This run uses the IHP SG13G2 PDK with a modified .lib file. The gates' delay, capacitance and power values were changed, so the results differ from those of the original IHP SG13G2. The other PDK files (.lef, .gds, wire RC) are unchanged.

**config.mk**
```make
export PLATFORM = ihp-sg13g2
export DESIGN_NAME = switch_mcu_regfile_host
export DESIGN_NICKNAME = d
export VERILOG_FILES = /design/src/rtl/switch_mcu_regfile_host.sv
export SDC_FILE = /design/constraint.sdc
export NUM_CORES = 1
export LEC_CHECK = 0
export ABC_AREA = 1
export BUFFER_PORTS_ARGS = -buffer_cell sg13g2_buf_2
export CORE_ASPECT_RATIO = 0.75
export CORE_UTILIZATION = 35
export CTS_BUF_LIST = sg13g2_buf_4 sg13g2_buf_8 sg13g2_buf_16
export CTS_CLUSTER_SIZE = 7
export DETAILED_ROUTE_END_ITERATION = 12
export HOLD_SLACK_MARGIN = 0.05
export LIB_FILES = /design/modified/sg13g2_stdcell_typ_1p20V_25C.lib
export SKIP_LAST_GASP = 1
export SYNTH_ARGS = -nofsm -noshare
export SYNTH_HDL_FRONTEND = slang
export SYNTH_SLANG_ARGS = --single-unit
export TNS_END_PERCENT = 20
```
**constraint.sdc**
```tcl
create_clock -name in_clk -period 5 [get_ports in_clk]
set_clock_uncertainty 0.2 [all_clocks]
set_input_delay 0 -clock in_clk [delete_from_list [all_inputs] [get_ports in_clk]]
set_output_delay 0 -clock in_clk [all_outputs]
set_load 0.05 [all_outputs]
```
**src/rtl/switch_mcu_regfile_host.sv**
```systemverilog
// switch_mcu_regfile_host: byte-serial host command bridge and sole master of the MCU regfile port
module switch_mcu_regfile_host #(
   parameter int RD_LAT  = 1,
   parameter int TIMEOUT = 1024
) (
   input  logic        in_clk,
   input  logic        in_rst,
   input  logic [7:0]  in_cmd_data,
   input  logic        in_cmd_valid,
   output logic        out_cmd_ready,
   output logic [7:0]  out_rsp_data,
   output logic        out_rsp_valid,
   input  logic        in_rsp_ready,
   output logic [4:0]  out_addr,
   output logic [31:0] out_wdata,
   output logic        out_wr,
   input  logic [31:0] in_rdata,
   output logic        out_busy
);
   localparam int TMAX = TIMEOUT > RD_LAT ? TIMEOUT : RD_LAT;
   localparam int TW   = $clog2(TMAX + 1);
   typedef enum logic [2:0] {IDLE, GET_DATA, WRITE, READ_WAIT, RSP_HDR, RSP_DATA, ERR} state_t;
   state_t        state_q, state_d;
   logic [4:0]    addr_q, addr_d;
   logic [31:0]   wdata_q, wdata_d, sh_q, sh_d;
   logic [7:0]    hdr_q, hdr_d;
   logic [1:0]    cnt_q, cnt_d;
   logic [TW-1:0] tmr_q, tmr_d;
   logic          cmd_acc, rsp_acc;
   // handshake outputs decode only registered state, so nothing combinational from the valids
   assign out_cmd_ready = state_q == IDLE || state_q == GET_DATA;
   assign out_rsp_valid = state_q inside {RSP_HDR, RSP_DATA, ERR};
   assign cmd_acc       = in_cmd_valid && out_cmd_ready;
   assign rsp_acc       = out_rsp_valid && in_rsp_ready;
   assign out_rsp_data  = state_q == RSP_HDR  ? hdr_q :
                          state_q == RSP_DATA ? sh_q[31:24] :
                          state_q == ERR      ? 8'hEE : 8'h00;
   assign out_wr        = state_q == WRITE && !in_rst;
   assign out_busy      = state_q != IDLE;
   assign out_addr      = addr_q;
   assign out_wdata     = wdata_q;
   always_comb begin
      state_d = state_q;
      addr_d  = addr_q;
      wdata_d = wdata_q;
      sh_d    = sh_q;
      hdr_d   = hdr_q;
      cnt_d   = cnt_q;
      tmr_d   = tmr_q;
      case (state_q)
         IDLE: if (cmd_acc) begin
            if (in_cmd_data[6:5] != 2'b00) state_d = ERR;
            else begin
               addr_d  = in_cmd_data[4:0];
               cnt_d   = 2'd0;
               tmr_d   = in_cmd_data[7] ? '0 : TW'(RD_LAT);
               state_d = in_cmd_data[7] ? GET_DATA : READ_WAIT;
            end
         end
         GET_DATA: if (cmd_acc) begin
            wdata_d = {wdata_q[23:0], in_cmd_data};
            tmr_d   = '0;
            cnt_d   = cnt_q + 2'd1;
            if (cnt_q == 2'd3) state_d = WRITE;
         end else begin
            tmr_d = tmr_q + TW'(1);
            if (tmr_d == TW'(TIMEOUT)) state_d = ERR;
         end
         WRITE: begin
            hdr_d   = 8'hA5;
            state_d = RSP_HDR;
         end
         READ_WAIT: if (tmr_q == '0) begin
            sh_d    = in_rdata;
            hdr_d   = 8'h5A;
            state_d = RSP_HDR;
         end else tmr_d = tmr_q - TW'(1);
         RSP_HDR: if (rsp_acc) begin
            cnt_d   = 2'd0;
            state_d = hdr_q == 8'h5A ? RSP_DATA : IDLE;
         end
         RSP_DATA: if (rsp_acc) begin
            sh_d  = {sh_q[23:0], 8'h00};
            cnt_d = cnt_q + 2'd1;
            if (cnt_q == 2'd3) state_d = IDLE;
         end
         ERR: if (rsp_acc) state_d = IDLE;
         default: state_d = IDLE;
      endcase
   end
   always_ff @(posedge in_clk) begin
      if (in_rst) begin
         state_q <= IDLE;
         addr_q  <= '0;
         wdata_q <= '0;
         sh_q    <= '0;
         hdr_q   <= '0;
         cnt_q   <= '0;
         tmr_q   <= '0;
      end else begin
         state_q <= state_d;
         addr_q  <= addr_d;
         wdata_q <= wdata_d;
         sh_q    <= sh_d;
         hdr_q   <= hdr_d;
         cnt_q   <= cnt_d;
         tmr_q   <= tmr_d;
      end
   end
endmodule

```
**ihp-sg13g2_excerpts/config.mk**
```make
# Excerpt of ihp-sg13g2/config.mk
# A value set with ?= is a default, which the design's own settings replace.
export DONT_USE_CELLS += \
sg13g2_lgcp_1 \
sg13g2_sighold \
sg13g2_slgcp_1 \
sg13g2_dfrbp_2
export IO_PLACER_V ?= Metal2
export IO_PLACER_H ?= Metal3
export CORE_MARGIN ?= 17.5
export PLACE_DENSITY ?= 0.65
export MIN_ROUTING_LAYER    ?= Metal2
export MAX_ROUTING_LAYER    ?= Metal5
```
**ihp-sg13g2_excerpts/tech.lef**
```lef
# Excerpt of ihp-sg13g2/lef/sg13g2_tech.lef
LAYER Metal2
  TYPE ROUTING ;
  DIRECTION VERTICAL ;
  PITCH 0.48 ;
  WIDTH 0.20 ;
END Metal2
LAYER Metal3
  TYPE ROUTING ;
  DIRECTION HORIZONTAL ;
  PITCH 0.42 ;
  WIDTH 0.20 ;
END Metal3
LAYER Metal4
  TYPE ROUTING ;
  DIRECTION VERTICAL ;
  PITCH 0.48 ;
  WIDTH 0.20 ;
END Metal4
LAYER Metal5
  TYPE ROUTING ;
  DIRECTION HORIZONTAL ;
  PITCH 0.42 ;
  WIDTH 0.20 ;
END Metal5
# Excerpt of ihp-sg13g2/lef/sg13g2_stdcell.lef
SITE CoreSite
  CLASS CORE ;
  SIZE 0.48 BY 3.78 ;
END CoreSite
```
**ihp-sg13g2_excerpts/setRC.tcl**
```tcl
# Excerpt of ihp-sg13g2/setRC.tcl
# Resistance in kohm and capacitance in pF, per um of wire. Final timing uses extracted values instead.
set_layer_rc -layer Metal2 -resistance 2.53519E-03 -capacitance 1.69121E-04
set_layer_rc -layer Metal3 -resistance 1.54329E-03 -capacitance 1.82832E-04
set_layer_rc -layer Metal4 -resistance 6.31424E-04 -capacitance 1.66454E-04
set_layer_rc -layer Metal5 -resistance 6.84051E-04 -capacitance 8.57431E-05
set_wire_rc -signal -resistance 2.07259E-03 -capacitance 1.73072E-04
set_wire_rc -clock -resistance 2.48603E-03 -capacitance 1.44812E-04
```
**ihp-sg13g2_excerpts/modified/cells.lib**
```liberty
/* Modified .lib (not the original IHP SG13G2 values) */
/* Excerpt of the modified library that the flow read. Cells: for some kinds of gate, the type with
   the most instances after synthesis of run 1. Some cells of the worst setup path after layout of
   run 1 are included. Some of that path's arcs have their delay table, with only the index points
   near the path's slews and loads. Of an arc's conditions, only those that set its delay on the
   path are kept. Further tables are examples, with their first few index points only. Other cells,
   attributes and tables are omitted. */
/* /design/modified/sg13g2_stdcell_typ_1p20V_25C.lib (modified) */
library (sg13g2_stdcell_typ_1p20V_25C) {
  delay_model : table_lookup;
  capacitive_load_unit (1,pf);
  leakage_power_unit : "1pW";
  time_unit : "1ns";
  voltage_unit : "1V";
  input_threshold_pct_fall : 50;
  input_threshold_pct_rise : 50;
  nom_voltage : 1.2;
  output_threshold_pct_fall : 50;
  output_threshold_pct_rise : 50;
  slew_lower_threshold_pct_fall : 20;
  slew_lower_threshold_pct_rise : 20;
  slew_upper_threshold_pct_fall : 80;
  slew_upper_threshold_pct_rise : 80;
  power_lut_template (POWER_7x7ds1) {
    variable_1 : input_transition_time;
    variable_2 : total_output_net_capacitance;
  }
  lu_table_template (TIMING_DELAY_7x7ds1) {
    variable_1 : input_net_transition;
    variable_2 : total_output_net_capacitance;
  }
  power_lut_template (passive_POWER_7x1ds1) {
    variable_1 : input_transition_time;
  }
  cell (sg13g2_a21oi_1) {
    area : 9.072;
    cell_leakage_power : 151.11;
    pin (Y) {
      direction : "output";
      function : "!((A1*A2)+B1)";
      internal_power () {
        related_pin : "B1";
        rise_power (POWER_7x7ds1) {
          index_1 ("0.0186, 0.0966, 0.174");
          index_2 ("0.001, 0.0234, 0.039");
          values ( \
            "0.00392451, 0.00470753, 0.0046353", \
            "0.00382049, 0.00427202, 0.00435607", \
            "0.00408998, 0.00413805, 0.00424218" \
          );
        }
      }
    }
    pin (A1) {
      direction : "input";
      capacitance : 0.00289336;
    }
    pin (A2) {
      direction : "input";
      capacitance : 0.00292751;
    }
    pin (B1) {
      direction : "input";
      capacitance : 0.00276316;
    }
  }
  cell (sg13g2_a21oi_2) {
    area : 14.5152;
    pin (Y) {
      direction : "output";
      function : "!((A1*A2)+B1)";
      timing () {
        related_pin : "B1";
        timing_sense : negative_unate;
        timing_type : combinational;
        when : "(A1 * !A2)";
        cell_rise (TIMING_DELAY_7x7ds1) {
          index_1 ("0.0186, 0.0966");
          index_2 ("0.001, 0.0468");
          values ( \
            "0.0607008, 0.267569", \
            "0.099742, 0.320775" \
          );
        }
      }
    }
    pin (A1) {
      direction : "input";
      capacitance : 0.00558052;
    }
    pin (A2) {
      direction : "input";
      capacitance : 0.00583707;
    }
    pin (B1) {
      direction : "input";
      capacitance : 0.00541451;
    }
  }
  cell (sg13g2_and2_1) {
    area : 9.072;
    cell_leakage_power : 222.928;
    pin (X) {
      direction : "output";
      function : "(A*B)";
      timing () {
        related_pin : "A";
        timing_sense : positive_unate;
        timing_type : combinational;
        cell_rise (TIMING_DELAY_7x7ds1) {
          index_1 ("0.0186, 0.0966");
          index_2 ("0.001, 0.0234");
          values ( \
            "0.0881757, 0.179659", \
            "0.130988, 0.223766" \
          );
        }
      }
    }
    pin (A) {
      direction : "input";
      capacitance : 0.00249171;
    }
    pin (B) {
      direction : "input";
      capacitance : 0.0024854;
    }
  }
  cell (sg13g2_buf_1) {
    area : 7.2576;
    cell_leakage_power : 101.492;
    pin (X) {
      direction : "output";
      function : "A";
      timing () {
        related_pin : "A";
        timing_sense : positive_unate;
        timing_type : combinational;
        cell_rise (TIMING_DELAY_7x7ds1) {
          index_1 ("0.0186, 0.0966, 0.174, 0.3294");
          index_2 ("0.0234, 0.039, 0.0648");
          values ( \
            "0.144144, 0.198614, 0.288524", \
            "0.186535, 0.241094, 0.330862", \
            "0.213474, 0.267929, 0.357849", \
            "0.25338, 0.307732, 0.397246" \
          );
        }
      }
    }
    pin (A) {
      direction : "input";
      capacitance : 0.00201442;
    }
  }
  cell (sg13g2_dfrbpq_1) {
    area : 48.9888;
    cell_leakage_power : 786.195;
    pin (Q) {
      direction : "output";
      function : "IQ";
      timing () {
        related_pin : "CLK";
        timing_sense : non_unate;
        timing_type : rising_edge;
        cell_fall (TIMING_DELAY_7x7ds1) {
          index_1 ("0.0186, 0.0966");
          index_2 ("0.0234, 0.039, 0.0648");
          values ( \
            "0.204936, 0.238856, 0.294842", \
            "0.241916, 0.275971, 0.331927" \
          );
        }
      }
    }
    pin (CLK) {
      direction : "input";
      capacitance : 0.00249271;
      internal_power () {
        rise_power (passive_POWER_7x1ds1) {
          index_1 ("0.0186, 0.0966");
          values ( \
            "0.013698, 0.013219" \
          );
        }
      }
    }
    pin (D) {
      direction : "input";
      capacitance : 0.00127766;
    }
    pin (RESET_B) {
      direction : "input";
      capacitance : 0.00457799;
    }
    ff (IQ,IQN) {
      clear : "RESET_B'";
      clocked_on : "CLK";
      next_state : "D";
    }
  }
  cell (sg13g2_inv_1) {
    area : 5.4432;
    cell_leakage_power : 75.6038;
    pin (Y) {
      direction : "output";
      function : "!(A)";
      timing () {
        related_pin : "A";
        timing_sense : negative_unate;
        timing_type : combinational;
        cell_rise (TIMING_DELAY_7x7ds1) {
          index_1 ("0.0186, 0.0966, 0.174");
          index_2 ("0.001, 0.0234");
          values ( \
            "0.0187139, 0.0772562", \
            "0.0362484, 0.115915", \
            "0.045008, 0.146537" \
          );
        }
      }
    }
    pin (A) {
      direction : "input";
      capacitance : 0.00255203;
    }
  }
  cell (sg13g2_nand2_1) {
    area : 7.2576;
    cell_leakage_power : 67.4338;
    pin (Y) {
      direction : "output";
      function : "!(A*B)";
    }
    pin (A) {
      direction : "input";
      capacitance : 0.00207787;
    }
    pin (B) {
      direction : "input";
      capacitance : 0.00214425;
    }
  }
  cell (sg13g2_nand2_2) {
    area : 10.8864;
    pin (Y) {
      direction : "output";
      function : "!(A*B)";
      timing () {
        related_pin : "A";
        timing_sense : negative_unate;
        timing_type : combinational;
        cell_fall (TIMING_DELAY_7x7ds1) {
          index_1 ("0.174, 0.3294, 0.6408");
          index_2 ("0.001, 0.0468");
          values ( \
            "0.0991534, 0.337583", \
            "0.12519, 0.430364", \
            "0.162919, 0.568639" \
          );
        }
      }
    }
    pin (A) {
      direction : "input";
      capacitance : 0.00402597;
    }
    pin (B) {
      direction : "input";
      capacitance : 0.00411345;
    }
  }
  cell (sg13g2_nor2_1) {
    area : 7.2576;
    cell_leakage_power : 131.019;
    pin (Y) {
      direction : "output";
      function : "!(A+B)";
    }
    pin (A) {
      direction : "input";
      capacitance : 0.00301027;
    }
    pin (B) {
      direction : "input";
      capacitance : 0.00288987;
    }
  }
  cell (sg13g2_nor3_2) {
    area : 16.3296;
    pin (Y) {
      direction : "output";
      function : "!(A+B+C)";
      timing () {
        related_pin : "C";
        timing_sense : negative_unate;
        timing_type : combinational;
        cell_rise (TIMING_DELAY_7x7ds1) {
          index_1 ("0.174, 0.3294, 0.6408, 1.263");
          index_2 ("0.001, 0.0468");
          values ( \
            "0.11647, 0.435693", \
            "0.143709, 0.518203", \
            "0.183074, 0.653172", \
            "0.238931, 0.843541" \
          );
        }
      }
    }
    pin (A) {
      direction : "input";
      capacitance : 0.00570209;
    }
    pin (B) {
      direction : "input";
      capacitance : 0.00569428;
    }
    pin (C) {
      direction : "input";
      capacitance : 0.00551613;
    }
  }
  cell (sg13g2_o21ai_1) {
    area : 9.072;
    cell_leakage_power : 127.906;
    pin (Y) {
      direction : "output";
      function : "!((A1+A2)*B1)";
      timing () {
        related_pin : "A2";
        timing_sense : negative_unate;
        timing_type : combinational;
        cell_fall (TIMING_DELAY_7x7ds1) {
          index_1 ("0.0966, 0.174, 0.3294");
          index_2 ("0.001, 0.0234");
          values ( \
            "0.0744531, 0.200802", \
            "0.0895728, 0.235206", \
            "0.107459, 0.290609" \
          );
        }
      }
      internal_power () {
        related_pin : "B1";
        rise_power (POWER_7x7ds1) {
          index_1 ("0.0186, 0.0966");
          index_2 ("0.001, 0.0234, 0.039");
          values ( \
            "0.00274456, 0.00357685, 0.00356449", \
            "0.00249601, 0.00319434, 0.0032575" \
          );
        }
      }
    }
    pin (A1) {
      direction : "input";
      capacitance : 0.00320297;
    }
    pin (A2) {
      direction : "input";
      capacitance : 0.00317357;
    }
    pin (B1) {
      direction : "input";
      capacitance : 0.00304915;
    }
  }
  cell (sg13g2_or2_1) {
    area : 9.072;
    cell_leakage_power : 121.789;
    pin (X) {
      direction : "output";
      function : "(A+B)";
      timing () {
        related_pin : "A";
        timing_sense : positive_unate;
        timing_type : combinational;
        cell_rise (TIMING_DELAY_7x7ds1) {
          index_1 ("0.0186, 0.0966, 0.174");
          index_2 ("0.001, 0.0234, 0.039");
          values ( \
            "0.0822954, 0.178618, 0.24203", \
            "0.136554, 0.233641, 0.29713", \
            "0.171546, 0.269901, 0.333331" \
          );
        }
      }
    }
    pin (A) {
      direction : "input";
      capacitance : 0.0017775;
    }
    pin (B) {
      direction : "input";
      capacitance : 0.00165393;
    }
  }
  cell (sg13g2_tiehi) {
    area : 7.2576;
    cell_leakage_power : 78.9699;
    pin (L_HI) {
      direction : "output";
      function : "1";
    }
  }
  cell (sg13g2_xnor2_1) {
    area : 14.5152;
    cell_leakage_power : 280.464;
    pin (Y) {
      direction : "output";
      function : "!(A^B)";
      timing () {
        related_pin : "A";
        timing_sense : non_unate;
        timing_type : combinational;
        cell_rise (TIMING_DELAY_7x7ds1) {
          index_1 ("0.0186, 0.0966");
          index_2 ("0.001, 0.0234, 0.039");
          values ( \
            "0.0908415, 0.311313, 0.461499", \
            "0.136836, 0.365034, 0.515828" \
          );
        }
      }
    }
    pin (A) {
      direction : "input";
      capacitance : 0.00427256;
    }
    pin (B) {
      direction : "input";
      capacitance : 0.00386712;
    }
  }
}
```
The following results are with the modified .lib, not the original.
# Use of the excerpt's cells after synthesis of run 1
synth_cell_usage:
  columns: ["cell", "count", "area_um2"]
  rows:
  - ["o21ai_1", 119, 1079.6]
  - ["dfrbpq_1", 87, 4262.0]
  - ["inv_1", 77, 419.1]
  - ["nor2_1", 70, 508.0]
  - ["a21oi_1", 68, 616.9]
  - ["nand2_1", 27, 196.0]
  - ["buf_1", 21, 152.4]
  - ["a21oi_2", 15, 217.7]
  - ["nor3_2", 4, 65.3]
  - ["nand2_2", 4, 43.5]
  - ["or2_1", 4, 36.3]
  - ["xnor2_1", 3, 43.5]
  - ["and2_1", 2, 18.1]
  - ["tiehi", 1, 7.3]
  - ["types not in the excerpt (15)", 65, 769.2]
  - ["all cells", 567, 8435.1]

# Cell delays on the worst setup path of the routed design of run 1
# Extracted parasitics: loads include the wires, and delays are computed at the effective capacitance, not at the whole load.
layout_launch:
  path_kind: "reg-to-reg"
  launch_clock_arrival_ns: 0.3591
layout_arcs:
  columns: ["cell", "pins", "edges", "wire_delay_in_ns", "input_transition_ns", "load_pF", "cell_delay_ns", "out_arrival_ns"]
  rows:
  - ["dfrbpq_1", "CLK to Q", "rise to fall", 0.0000, 0.0364, 0.0237, 0.2139, 0.5730]
  - ["nor2_2", "A to Y", "fall to rise", 0.0002, 0.0768, 0.0142, 0.1383, 0.7115]
  - ["nand4_1", "A to Y", "rise to fall", 0.0001, 0.1120, 0.0222, 0.4356, 1.1472]
  - ["nor3_2", "C to Y", "fall to rise", 0.0003, 0.4459, 0.0134, 0.2697, 1.4172]
  - ["nand3_1", "A to Y", "rise to fall", 0.0001, 0.2362, 0.0176, 0.3757, 1.7930]
  - ["nor3_2", "C to Y", "fall to rise", 0.0002, 0.3228, 0.0310, 0.3861, 2.1793]
  - ["nand2_2", "A to Y", "rise to fall", 0.0006, 0.3619, 0.0164, 0.2350, 2.4149]
  - ["nand2b_2", "B to Y", "fall to rise", 0.0002, 0.1899, 0.0222, 0.1702, 2.5853]
  - ["buf_1", "A to X", "rise to rise", 0.0003, 0.1373, 0.0325, 0.2322, 2.8179]
  - ["buf_1", "A to X", "rise to rise", 0.0005, 0.1730, 0.0352, 0.2541, 3.0725]
  - ["buf_1", "A to X", "rise to rise", 0.0002, 0.1868, 0.0435, 0.2866, 3.3593]
  - ["o21ai_1", "A2 to Y", "rise to fall", 0.0002, 0.2280, 0.0061, 0.1319, 3.4914]
  - ["a21oi_2", "B1 to Y", "fall to rise", 0.0000, 0.0888, 0.0042, 0.1110, 3.6024]
layout_capture:
  t_arrival_ns: 3.6025
  required_time_ns: 5.0364
  path_slack_ns: 1.4340

The following results are with the modified .lib, not the original.
==> results by group, run 1 <==
Run status
  • Status: complete, but fails checks
  • Failing checks: max-fanout violations

STA
  • Unrepaired setup endpoints after global routing: no
  • Hold Fails Final Rpt: 0
  • FMAX: approximately 280 MHz
  • Worst rel slew slack: 71.4%
  • Final WS setup: between 1000 and 1500 ps
  • Post-route clock period utilization: 71.3%
  • Worst hold slack: 57.1 ps
  • Fin Setup TNS: 0 ps
  • Fin crit period: around 3600 ps
  • Pins over their fanout limit: 1
  • Count of final setup violators: 0
  • Final-report max-slew violation count: 0
  • Slew @ Worst Pin: a little over 700 ps

Routing
  • Remaining design rule violation count: 0
  • WL/cell: 21.0 um
  • 1st-iter DRT viols: roughly 250
  • Vias: 4,207
  • DRT antenna net count: 0
  • Total routed wirelength: around 17,000 um
  • Vias/cell: ~5.1
  • Drt pass-1 iters: 4

Power and ir drop
  • Sw Pwr: about 690 uW
  • Cell-internal power: 2.23 mW
  • Pwr dens: between 200 and 300 nW/um^2
  • Total Power: between 2 and 3 mW
  • Reg power frac: around half
  • Clock Power Share: 26.4%
  • Max VDD drop: between 0.003 and 0.004 V
  • P_leak: approximately 1100 nW
  • Sw frac: between 20% and 30%
  • Gate power share: about a quarter

Global routing
  • First-pass GRT wire length: roughly 27,000 um
  • Initial antenna violation count: 0
  • Vias in the first global route: 4,324
  • Gr usage total: 6.45%
  • GRT overflow: 0
  • Largest net degree at the start of global routing: 17

Die
  • I/O pin cnt: 93
  • Initial Utilization: ~36%
  • Core Rows: 35
  • Tapcells: 0
  • Die area: roughly 36,000 sq um
  • Die Width: between 200 and 250 um
  • Core area: 23,600 sq um
  • Die Y: roughly 170 um

Layout
  • N_diodes: 0
  • Area growth, synth to finish: 33.8%
  • # nets final: between 800 and 900
  • Commonest cells after routing, fill and taps aside: o21ai_1, buf_2, dfrbpq_1, tiehi, inv_1
  • Post-layout util: 47.8%
  • Fillers: about 1,400
  • Most common cell after layout, fill and taps aside: o21ai_1
  • Share of layout cells above drive strength 1: 16.7%

Critical path
  • CP max-delay cell: nand4_1
  • Setup slack, reg-to-reg: 1430 ps
  • CP most frequent cell: buf_1
  • R2R Path Start: tmr_q[0]$_SDFFE_PP0P_
  • CP max FO: 8
  • Delay-heaviest family, CP: simple AND/OR/NAND/NOR gates
  • Crit start category: flip-flop
  • Worst EP arrival: between 3000 and 4000 ps
  • Reg-to-reg endpoint: sh_q[19]$_SDFFE_PP0P_
  • Crit Path Class: reg -> reg
  • CP Launch Point: tmr_q[0]$_SDFFE_PP0P_
  • Req. time, crit path: roughly 5000 ps
  • Slowest stage delay, CP: between 400 and 500 ps
  • CP Capture Type: flip-flop
  • Worst Path Buf+Inv: 3
  • Crit path cell chain: nor2_2 -> nand4_1 -> nor3_2 -> nand3_1 -> nor3_2 -> nand2_2 -> nand2b_2 -> buf_1 -> buf_1 -> buf_1 -> o21ai_1 -> a21oi_2
  • Path depth of the worst reg2reg path: 12

Worst hold path
  • Hold WC Path Type: in -> reg
  • Hold path start: in_rsp_ready
  • Hold worst-path end: state_q[0]$_SDFFE_PP0P_
  • WHS Path Cells: 7

Yosys
  • Leading post-synthesis cells by cell area: dfrbpq_1, o21ai_1, a21oi_1, nor2_1, inv_1
  • Synth warn: 1
  • Post-Syn Instances: about 570
  • Largest area contributor in the netlist: dfrbpq_1
  • Yosys reg bits: 87
  • Cell Area, Synth: around 8400 sq um
  • Area fraction of the dominant cell type after synthesis: between 50% and 60%
  • Register area share after synthesis: between 50% and 60%
  • Distinct cell type count of the synthesized netlist: 29
  • Syn_area_per_cell: between 10 and 15 sq um

Placement
  • HPWL Detailed: approximately 13,000 um
  • GPL Wtd Cong: approximately 0.53
  • Dpl ws: around 1600 ps
  • Number of port buffers: 92

Clock network
  • Skew-Pair Late Insertion Delay: 360 ps
  • Reg clk slew, reported paths: roughly 40 ps
  • Clk sinks: 87
  • Cell at the root of the clock tree: buf_8
  • Post-CTS Resized: 0
  • CTS max path bufs: 2
  • H-tree depth: 4
  • CTS tree: built
  • Clock buffer count from CTS: 17

Run
  • Max Cap Viol: 0
## power groups by stage
| stage | sequential, mW | clock [mW] | combinational [mW] |
|---|---|---|---|
| after floorplan | 1.49 | 0 | 0.507 |
| after global placement | 1.45 | 0 | 0.679 |
| after detailed placement | 1.45 | 0 | 0.682 |
| after CTS | 1.43 | 0.787 | 0.719 |
| after global routing | 1.45 | 0.814 | 0.793 |
| final | 1.43 | 0.774 | 0.719 |
## metal layers
metal	track usage [%]	wire [um]
Metal2	14.9	8830
Metal3	10.9	7990
Metal4	0.317	419
Metal5	0	0
## timing repair
action                    4_1_cts  5_1_grt
setup buffers                   0        0
hold endpoints to repair       53        0
hold buffers                   46        0
## state kept, by name, indices dropped and copies added, names as in the netlist
| name | count |
|---|---|
| out_wdata | 32 |
| sh_q | 32 |
| tmr_q | 11 |
| out_addr | 5 |
| state_q | 3 |
| cnt_q | 2 |
| hdr_q | 2 |
## how the worst max path moves through the flow
| stage | end | slack [ps] | cells after the start |
|---|---|---|---|
| 5_1_grt | sh_q[19]$_SDFFE_PP0P_ | 1030 | 12 |
| 6_report | sh_q[19]$_SDFFE_PP0P_ | 1430 | 12 |
| 3_3_place_gp | sh_q[23]$_SDFFE_PP0P_ | 1750 | 12 |
| 4_1_cts | sh_q[19]$_SDFFE_PP0P_ | 1520 | 12 |
| 2_1_floorplan | out_addr[0]$_SDFFE_PP0P_ | 2720 | 9 |
| 3_5_place_dp | sh_q[19]$_SDFFE_PP0P_ | 1570 | 12 |
## stage by stage
step | cell area, sq um | cells
floorplan | 9060 | 653
global placement | 9740 | 749
detailed placement | 9740 | 749
CTS | 11300 | 821
global route | 11300 | 821
finish | 11300 | 821
## final cells by class
class                           instances  area [sq um]  share of cell area, %
Timing Repair Buffer                  178          1880                   16.6
Multi-Input combinational cell        364          3280                   29.1
Tie cell                               87           631                   5.59
Clock buffer                           17           749                   6.64
Inverter                               79           434                   3.84
Clock inverter                          9          49.0                  0.434
Sequential cell                        87          4260                   37.8
## worst min-delay path: cells and delay by family
family | cells | cell delay [ps]
compound gates | 2 | 190
buf+inv | 2 | 140
simple gates | 3 | 250
## cells by family after synthesis
group / Yosys count / synth area share (%)
AOI/OAI and AO/OA: 206 / 23.3
xor gates and xnor gates: 3 / 0.516
buffers and inverters: 115 / 10.5
DFF: 87 / 50.5
other: 1 / 0.0860
and+or+nand+nor: 155 / 15.1
## Yosys cell counts (all sizes together)
| cell | instances |
|---|---|
| o21ai | 119 |
| dfrbpq | 87 |
| a21oi | 83 |
| inv | 79 |
| nor2 | 72 |
| buf | 36 |
| nand2 | 31 |
| nand2b | 18 |
| nor3 | 15 |
| nand3 | 9 |
| or2 | 4 |
| nor2b | 3 |
| xnor2 | 3 |
| a22oi | 2 |
| and2 | 2 |
| a21o | 1 |
| a221oi | 1 |
| nand4 | 1 |
| tiehi | 1 |
Power figures use the tool's default switching activity.
==> run 2, diff against run 1 <==
==> constraint.sdc (replaced) <==
create_clock -name in_clk -period 3.5 [get_ports in_clk]
set_clock_uncertainty 0.2 [all_clocks]
set_input_delay 0 -clock in_clk [delete_from_list [all_inputs] [get_ports in_clk]]
set_output_delay 0 -clock in_clk [all_outputs]
set_load 0.05 [all_outputs]
The following results are with the modified .lib, not the original.
==> run 2 against run 1 <==
Effect of this change:
- the run still ends with max-fanout violations unresolved
- flip-flop and latch count stayed put
- worst hold slack better by 36 ps
- utilization is 0.12 points higher
- global-route usage hardly changed
- largest power group unchanged
==> results by group, run 2 (synthesized netlist as in run 1, its figures left out) <==
Run status
  • Status: complete, but fails checks
  • Failing checks: max-fanout violations

Clock network
  • Clk sinks: 87
  • CTS max path bufs: 2
  • Skew-Pair Late Insertion Delay: between 300 and 400 ps
  • H-tree depth: 4
  • Setup Buffers After CTS: 0
  • Cell at the root of the clock tree: buf_8
  • Reg clk slew, reported paths: 40 ps
  • CTS tree: built
  • Clock buffer count from CTS: 17

Power and ir drop
  • Pwr dens: approximately 370 nW/um^2
  • P_leak: 1110 nW
  • Total Power: 4.18 mW
  • Max VDD drop: between 0.004 and 0.005 V

Layout
  • Fillers: 1,423
  • Commonest cells after routing, fill and taps aside: o21ai_1, buf_2, dfrbpq_1, tiehi, inv_1
  • Area growth, synth to finish: 34.1%
  • Share of layout cells above drive strength 1: roughly 17%
  • N_diodes: 0
  • # nets final: roughly 860
  • Most common cell after layout, fill and taps aside: o21ai_1

Placement
  • HPWL Detailed: approximately 13,000 um
  • Dpl ws: approximately 530 ps
  • Number of port buffers: 92
  • GPL Wtd Cong: 0.525

Global routing
  • Largest net degree at the start of global routing: 17
  • Vias in the first global route: ~4,400
  • Gr usage total: about 6.4%
  • First-pass GRT wire length: around 27,000 um
  • GRT overflow: 0
  • Initial antenna violation count: 0

Critical path
  • Slowest stage delay, CP: ~360 ps
  • CP most frequent cell: nor3_2
  • CP max FO: 8
  • CP Capture Type: flip-flop
  • Crit Path Class: reg -> reg
  • Worst EP arrival: 3060 ps
  • CP max-delay cell: nand3_1
  • Crit start category: flip-flop
  • Req. time, crit path: around 3500 ps
  • Crit path cell chain: nor2_2 -> nand4_1 -> nor3_2 -> nand3_1 -> nor3_2 -> nand2_2 -> nand2b_2 -> buf_8 -> buf_2 -> buf_1 -> a21oi_2

Routing
  • DRT antenna net count: 0
  • Vias/cell: 5.12
  • 1st-iter DRT viols: around 170
  • Remaining design rule violation count: 0
  • Total routed wirelength: around 17,000 um
  • Drt pass-1 iters: 4
  • Metal2 WL: a little under 9000 um
  • Metal4 Wirelength: about 360 um
  • WL/cell: 20.7 um
  • Vias: between 4,000 and 5,000
  • WL Metal3: 7830 um

STA
  • Fin crit period: around 3000 ps
  • Fin Setup TNS: 0 ps
  • Hold Fails Final Rpt: 0
  • Worst hold slack: between 90 and 100 ps
  • Final-report max-slew violation count: 0
  • Unrepaired setup endpoints after global routing: no
  • Pins over their fanout limit: 1
  • Post-route clock period utilization: 86.7%
  • Worst rel slew slack: about four fifths
  • FMAX: between 300 and 400 MHz
  • Slew @ Worst Pin: ~470 ps
  • Final WS setup: between 400 and 500 ps
  • Count of final setup violators: 0

Die
  • Initial Utilization: approximately 36%
  • Core area: approximately 24,000 sq um
  • Die Width: around 210 um
  • I/O pin cnt: 93
  • Tapcells: 0
  • Core Rows: 35
  • Die area: approximately 36,000 sq um
  • Die Y: 169 um

Run
  • Max Cap Viol: 0

Worst hold path
  • Hold WC Path Type: in -> reg
run 2: worst paths after layout:
| check | startpoint | end | slack (ps) | cells after the start |
|---|---|---|---|---|
| hold / removal | in_rst | hdr_q[6]$_SDFFE_PP0P_ | 90 | 3 |
| hold reg to reg | out_wdata[2]$_SDFFE_PP0P_ | out_wdata[10]$_SDFFE_PP0P_ | 110 | 2 |
| setup / recovery | tmr_q[0]$_SDFFE_PP0P_ | sh_q[22]$_SDFFE_PP0P_ | 470 | 11 |
| setup reg to reg | tmr_q[0]$_SDFFE_PP0P_ | sh_q[22]$_SDFFE_PP0P_ | 470 | 11 |
run 2: per-layer routing:
metal   part of all wire (%)  track usage, %
Metal5                     0               0
Metal4                   2.1           0.244
Metal3                    46            10.8
Metal2                    52            15.0
run 2: timing repair:
item | in CTS | in global routing
hold buffers | 44 | 0
endpoints found under the hold margin | 63 | 0
gates resized for setup | 0 | 0
run 2: cell type report:
| type | instances | area, sq um | share of cell area [%] |
|---|---|---|---|
| multi-input combinational | 364 | 3280 | 29.0 |
| tie | 87 | 631 | 5.58 |
| sequential | 87 | 4260 | 37.7 |
| timing repair buffer | 182 | 1910 | 16.8 |
| clock buffer | 17 | 749 | 6.62 |
| clock inverter | 9 | 49.0 | 0.433 |
| inverter | 79 | 434 | 3.83 |
run 2: report_power, final:
part | internal, mW | total (mW) | switching [mW]
combinational | 0.420 | 1.04 | 0.615
clock | 0.811 | 1.10 | 0.287
sequential | 1.96 | 2.05 | 0.0893
run 2: worst max-delay path, delay by kind of cell, from the launching register on:
| kind | cells | cell delay (ps) |
|---|---|---|
| compound gates | 1 | 120 |
| flops | 1 | 220 |
| buf+inv | 3 | 520 |
| simple gates | 7 | 1840 |
run 2: stage by stage:
step / utilization, % / cell area [sq um] / cells
3_3_place_gp: 41.5 / 9800 / 755
6_report: 47.9 / 11300 / 825
2_1_floorplan: - / 9060 / 653
4_1_cts: 47.9 / 11300 / 825
3_5_place_dp: 41.5 / 9800 / 755
5_1_grt: 47.9 / 11300 / 825
==> run 3, diff against run 2 <==
--- a/config.mk
+++ b/config.mk
@@ -6,14 +6,17 @@
 export NUM_CORES = 1
 export LEC_CHECK = 0
 export ABC_AREA = 1
-export BUFFER_PORTS_ARGS = -buffer_cell sg13g2_buf_2
+export CELL_PAD_IN_SITES_DETAIL_PLACEMENT = 0
+export CELL_PAD_IN_SITES_GLOBAL_PLACEMENT = 1
 export CORE_ASPECT_RATIO = 0.75
 export CORE_UTILIZATION = 35
 export CTS_BUF_LIST = sg13g2_buf_4 sg13g2_buf_8 sg13g2_buf_16
 export CTS_CLUSTER_SIZE = 7
 export DETAILED_ROUTE_END_ITERATION = 12
+export DONT_BUFFER_PORTS = 1
 export HOLD_SLACK_MARGIN = 0.05
 export LIB_FILES = /design/modified/sg13g2_stdcell_typ_1p20V_25C.lib
+export PLACE_DENSITY_LB_ADDON = 0.1
 export SKIP_LAST_GASP = 1
 export SYNTH_ARGS = -nofsm -noshare
 export SYNTH_HDL_FRONTEND = slang
The following results are with the modified .lib, not the original.
==> run 3 against run 2 <==
Effect of this change:
- the flow still finishes with violations (max-fanout violations)
- cell count shrank 9.3%
- via count down 5.9%
- die area unchanged
- utilization decreased by 2.7 points
- maximum frequency shrank 2.3%
- worst setup slack got worse by 70 ps
- clock power hardly changed
- final area decreased by 5.7%
- global-route usage about the same
- flip-flop and latch count unchanged
- non-clock buffer count fell by 77
- critical endpoint is now sh_q[0]$_SDFFE_PP0P_
==> results by group, run 3 (synthesized netlist as in run 1, its figures left out) <==
Routing
  • Drt pass-1 iters: 4
  • Total routed wirelength: 17,400 um
  • DRT antenna net count: 0
  • Remaining design rule violation count: 0
  • 1st-iter DRT viols: ~120
  • Vias: about 4,000
  • WL/cell: 23.2 um
  • Vias/cell: between 5 and 6

Global routing
  • Initial antenna violation count: 0
  • GRT overflow: 0
  • First-pass GRT wire length: around 27,000 um
  • Largest net degree at the start of global routing: 17
  • Gr usage total: under 10%
  • Vias in the first global route: between 4,000 and 5,000

Power and ir drop
  • P_leak: 1150 nW
  • Pwr dens: approximately 390 nW/um^2
  • Max VDD drop: approximately 0.0048 V
  • Total Power: between 4 and 5 mW

Die
  • Die Width: approximately 210 um
  • Die area: between 30,000 and 40,000 sq um
  • Initial Utilization: 35.7%
  • Die Y: approximately 170 um
  • I/O pin cnt: 93
  • Tapcells: 0
  • Core Rows: 35
  • Core area: between 20,000 and 25,000 sq um

STA
  • Fin crit period: between 3000 and 4000 ps
  • Final WS setup: between 300 and 400 ps
  • Unrepaired setup endpoints after global routing: no
  • Slew @ Worst Pin: roughly 750 ps
  • Worst rel slew slack: a little over two thirds
  • Pins over their fanout limit: 1
  • Post-route clock period utilization: between 80 and 90%
  • Hold Fails Final Rpt: 0
  • Fin Setup TNS: 0 ps
  • FMAX: ~320 MHz
  • Final-report max-slew violation count: 0
  • Count of final setup violators: 0

Layout
  • # nets final: about 790
  • Fin cells: 748
  • Most common cell after layout, fill and taps aside: o21ai_1
  • Commonest cells after routing, fill and taps aside: o21ai_1, dfrbpq_1, tiehi
  • Fillers: 1,473
  • N_diodes: 0
  • Share of layout cells above drive strength 1: under 10%
  • Area growth, synth to finish: 26.5%

Clock network
  • Clk sinks: 87
  • Clock buffer count from CTS: 17
  • Reg clk slew, reported paths: approximately 40 ps
  • H-tree depth: 4
  • Cell at the root of the clock tree: buf_8
  • CTS tree: built
  • CTS max path bufs: 2
  • Skew-Pair Late Insertion Delay: ~360 ps

Critical path
  • Crit start category: flip-flop
  • Worst EP arrival: about 3100 ps
  • CP Capture Type: flip-flop
  • Req. time, crit path: 3540 ps
  • CP max FO: 8
  • Crit Path Class: reg -> reg

Placement
  • GPL Wtd Cong: 0.534
  • HPWL Detailed: ~13,000 um
  • Dpl cells: between 600 and 700
  • Dpl ws: 574 ps
  • Number of port buffers: 0

Run status
  • Status: complete, but fails checks
  • Failing checks: max-fanout violations

Run
  • Max Cap Viol: 0

Worst hold path
  • Hold WC Path Type: in -> reg
-- run 3: changes by cell type in the layout (fill, tap and decap cells not counted), sizes merged --
cell / before / now
buf: 155 / 69
dlygate4sd3: 44 / 53
-- run 3: repair_timing --
action / 4_1_cts / 5_1_grt
setup buffers: 0 / 3
endpoints found under the hold margin: 67 / 0
hold buffers: 53 / 0
setup endpoints to repair: 0 / 1
resized for setup: 0 / 0
-- run 3: layout make-up --
class	instances	area, sq um	area share [%]
Clock inverter	9	49.0	0.459
Clock buffer	17	749	7.02
Inverter	79	434	4.06
Timing Repair Buffer	105	1260	11.8
Sequential cell	87	4260	39.9
Tie cell	87	631	5.92
Multi-Input combinational cell	364	3280	30.8
-- run 3: routing by layer --
metal / track usage (%) / wire length [um]
Metal4: 0 / 89
Metal2: 14.8 / 9050
Metal5: 0 / 7
Metal3: 11.3 / 8210
-- run 3: worst max-delay path, stage by stage (launching register included) --
cell and delay (ps):
dfrbpq_1 220, nor2_2 150, nand4_1 260, nor3_2 230
nand3_1 200, buf_2 150, nor3_2 220, nand2_2 180
nand2b_2 120, buf_1 240, nor2_1 100, a21oi_1 140
nor2_1 80, dlygate4sd3_1 490
-- run 3: path summary, 6_finish.rpt --
check	from	end	slack, ps	depth (start not counted)
worst min-delay path	in_cmd_data[1]	out_wdata[1]$_SDFFE_PP0P_	60	3
worst max-delay path	tmr_q[0]$_SDFFE_PP0P_	sh_q[0]$_SDFFE_PP0P_	400	13
worst max register to register	tmr_q[0]$_SDFFE_PP0P_	sh_q[0]$_SDFFE_PP0P_	400	13
worst min register to register	cnt_q[0]$_SDFFE_PP0P_	cnt_q[0]$_SDFFE_PP0P_	150	2
-- run 3: per-stage QoR --
step	utilization, %	hold WS (ps)	instance area (sq um)
finish	45.2	60.7	10700
detailed placement	38.0	-129	8980
CTS	45.1	51.5	10600
floorplan	-	-82.7	9060
global placement	38.0	-128	8980
global route	45.2	55.0	10700
-- run 3: power by group --
group	internal [mW]	switching, mW	total [mW]
combinational	0.368	0.501	0.869
clock	0.812	0.297	1.11
sequential	1.96	0.193	2.15
total	3.14	0.991	4.13
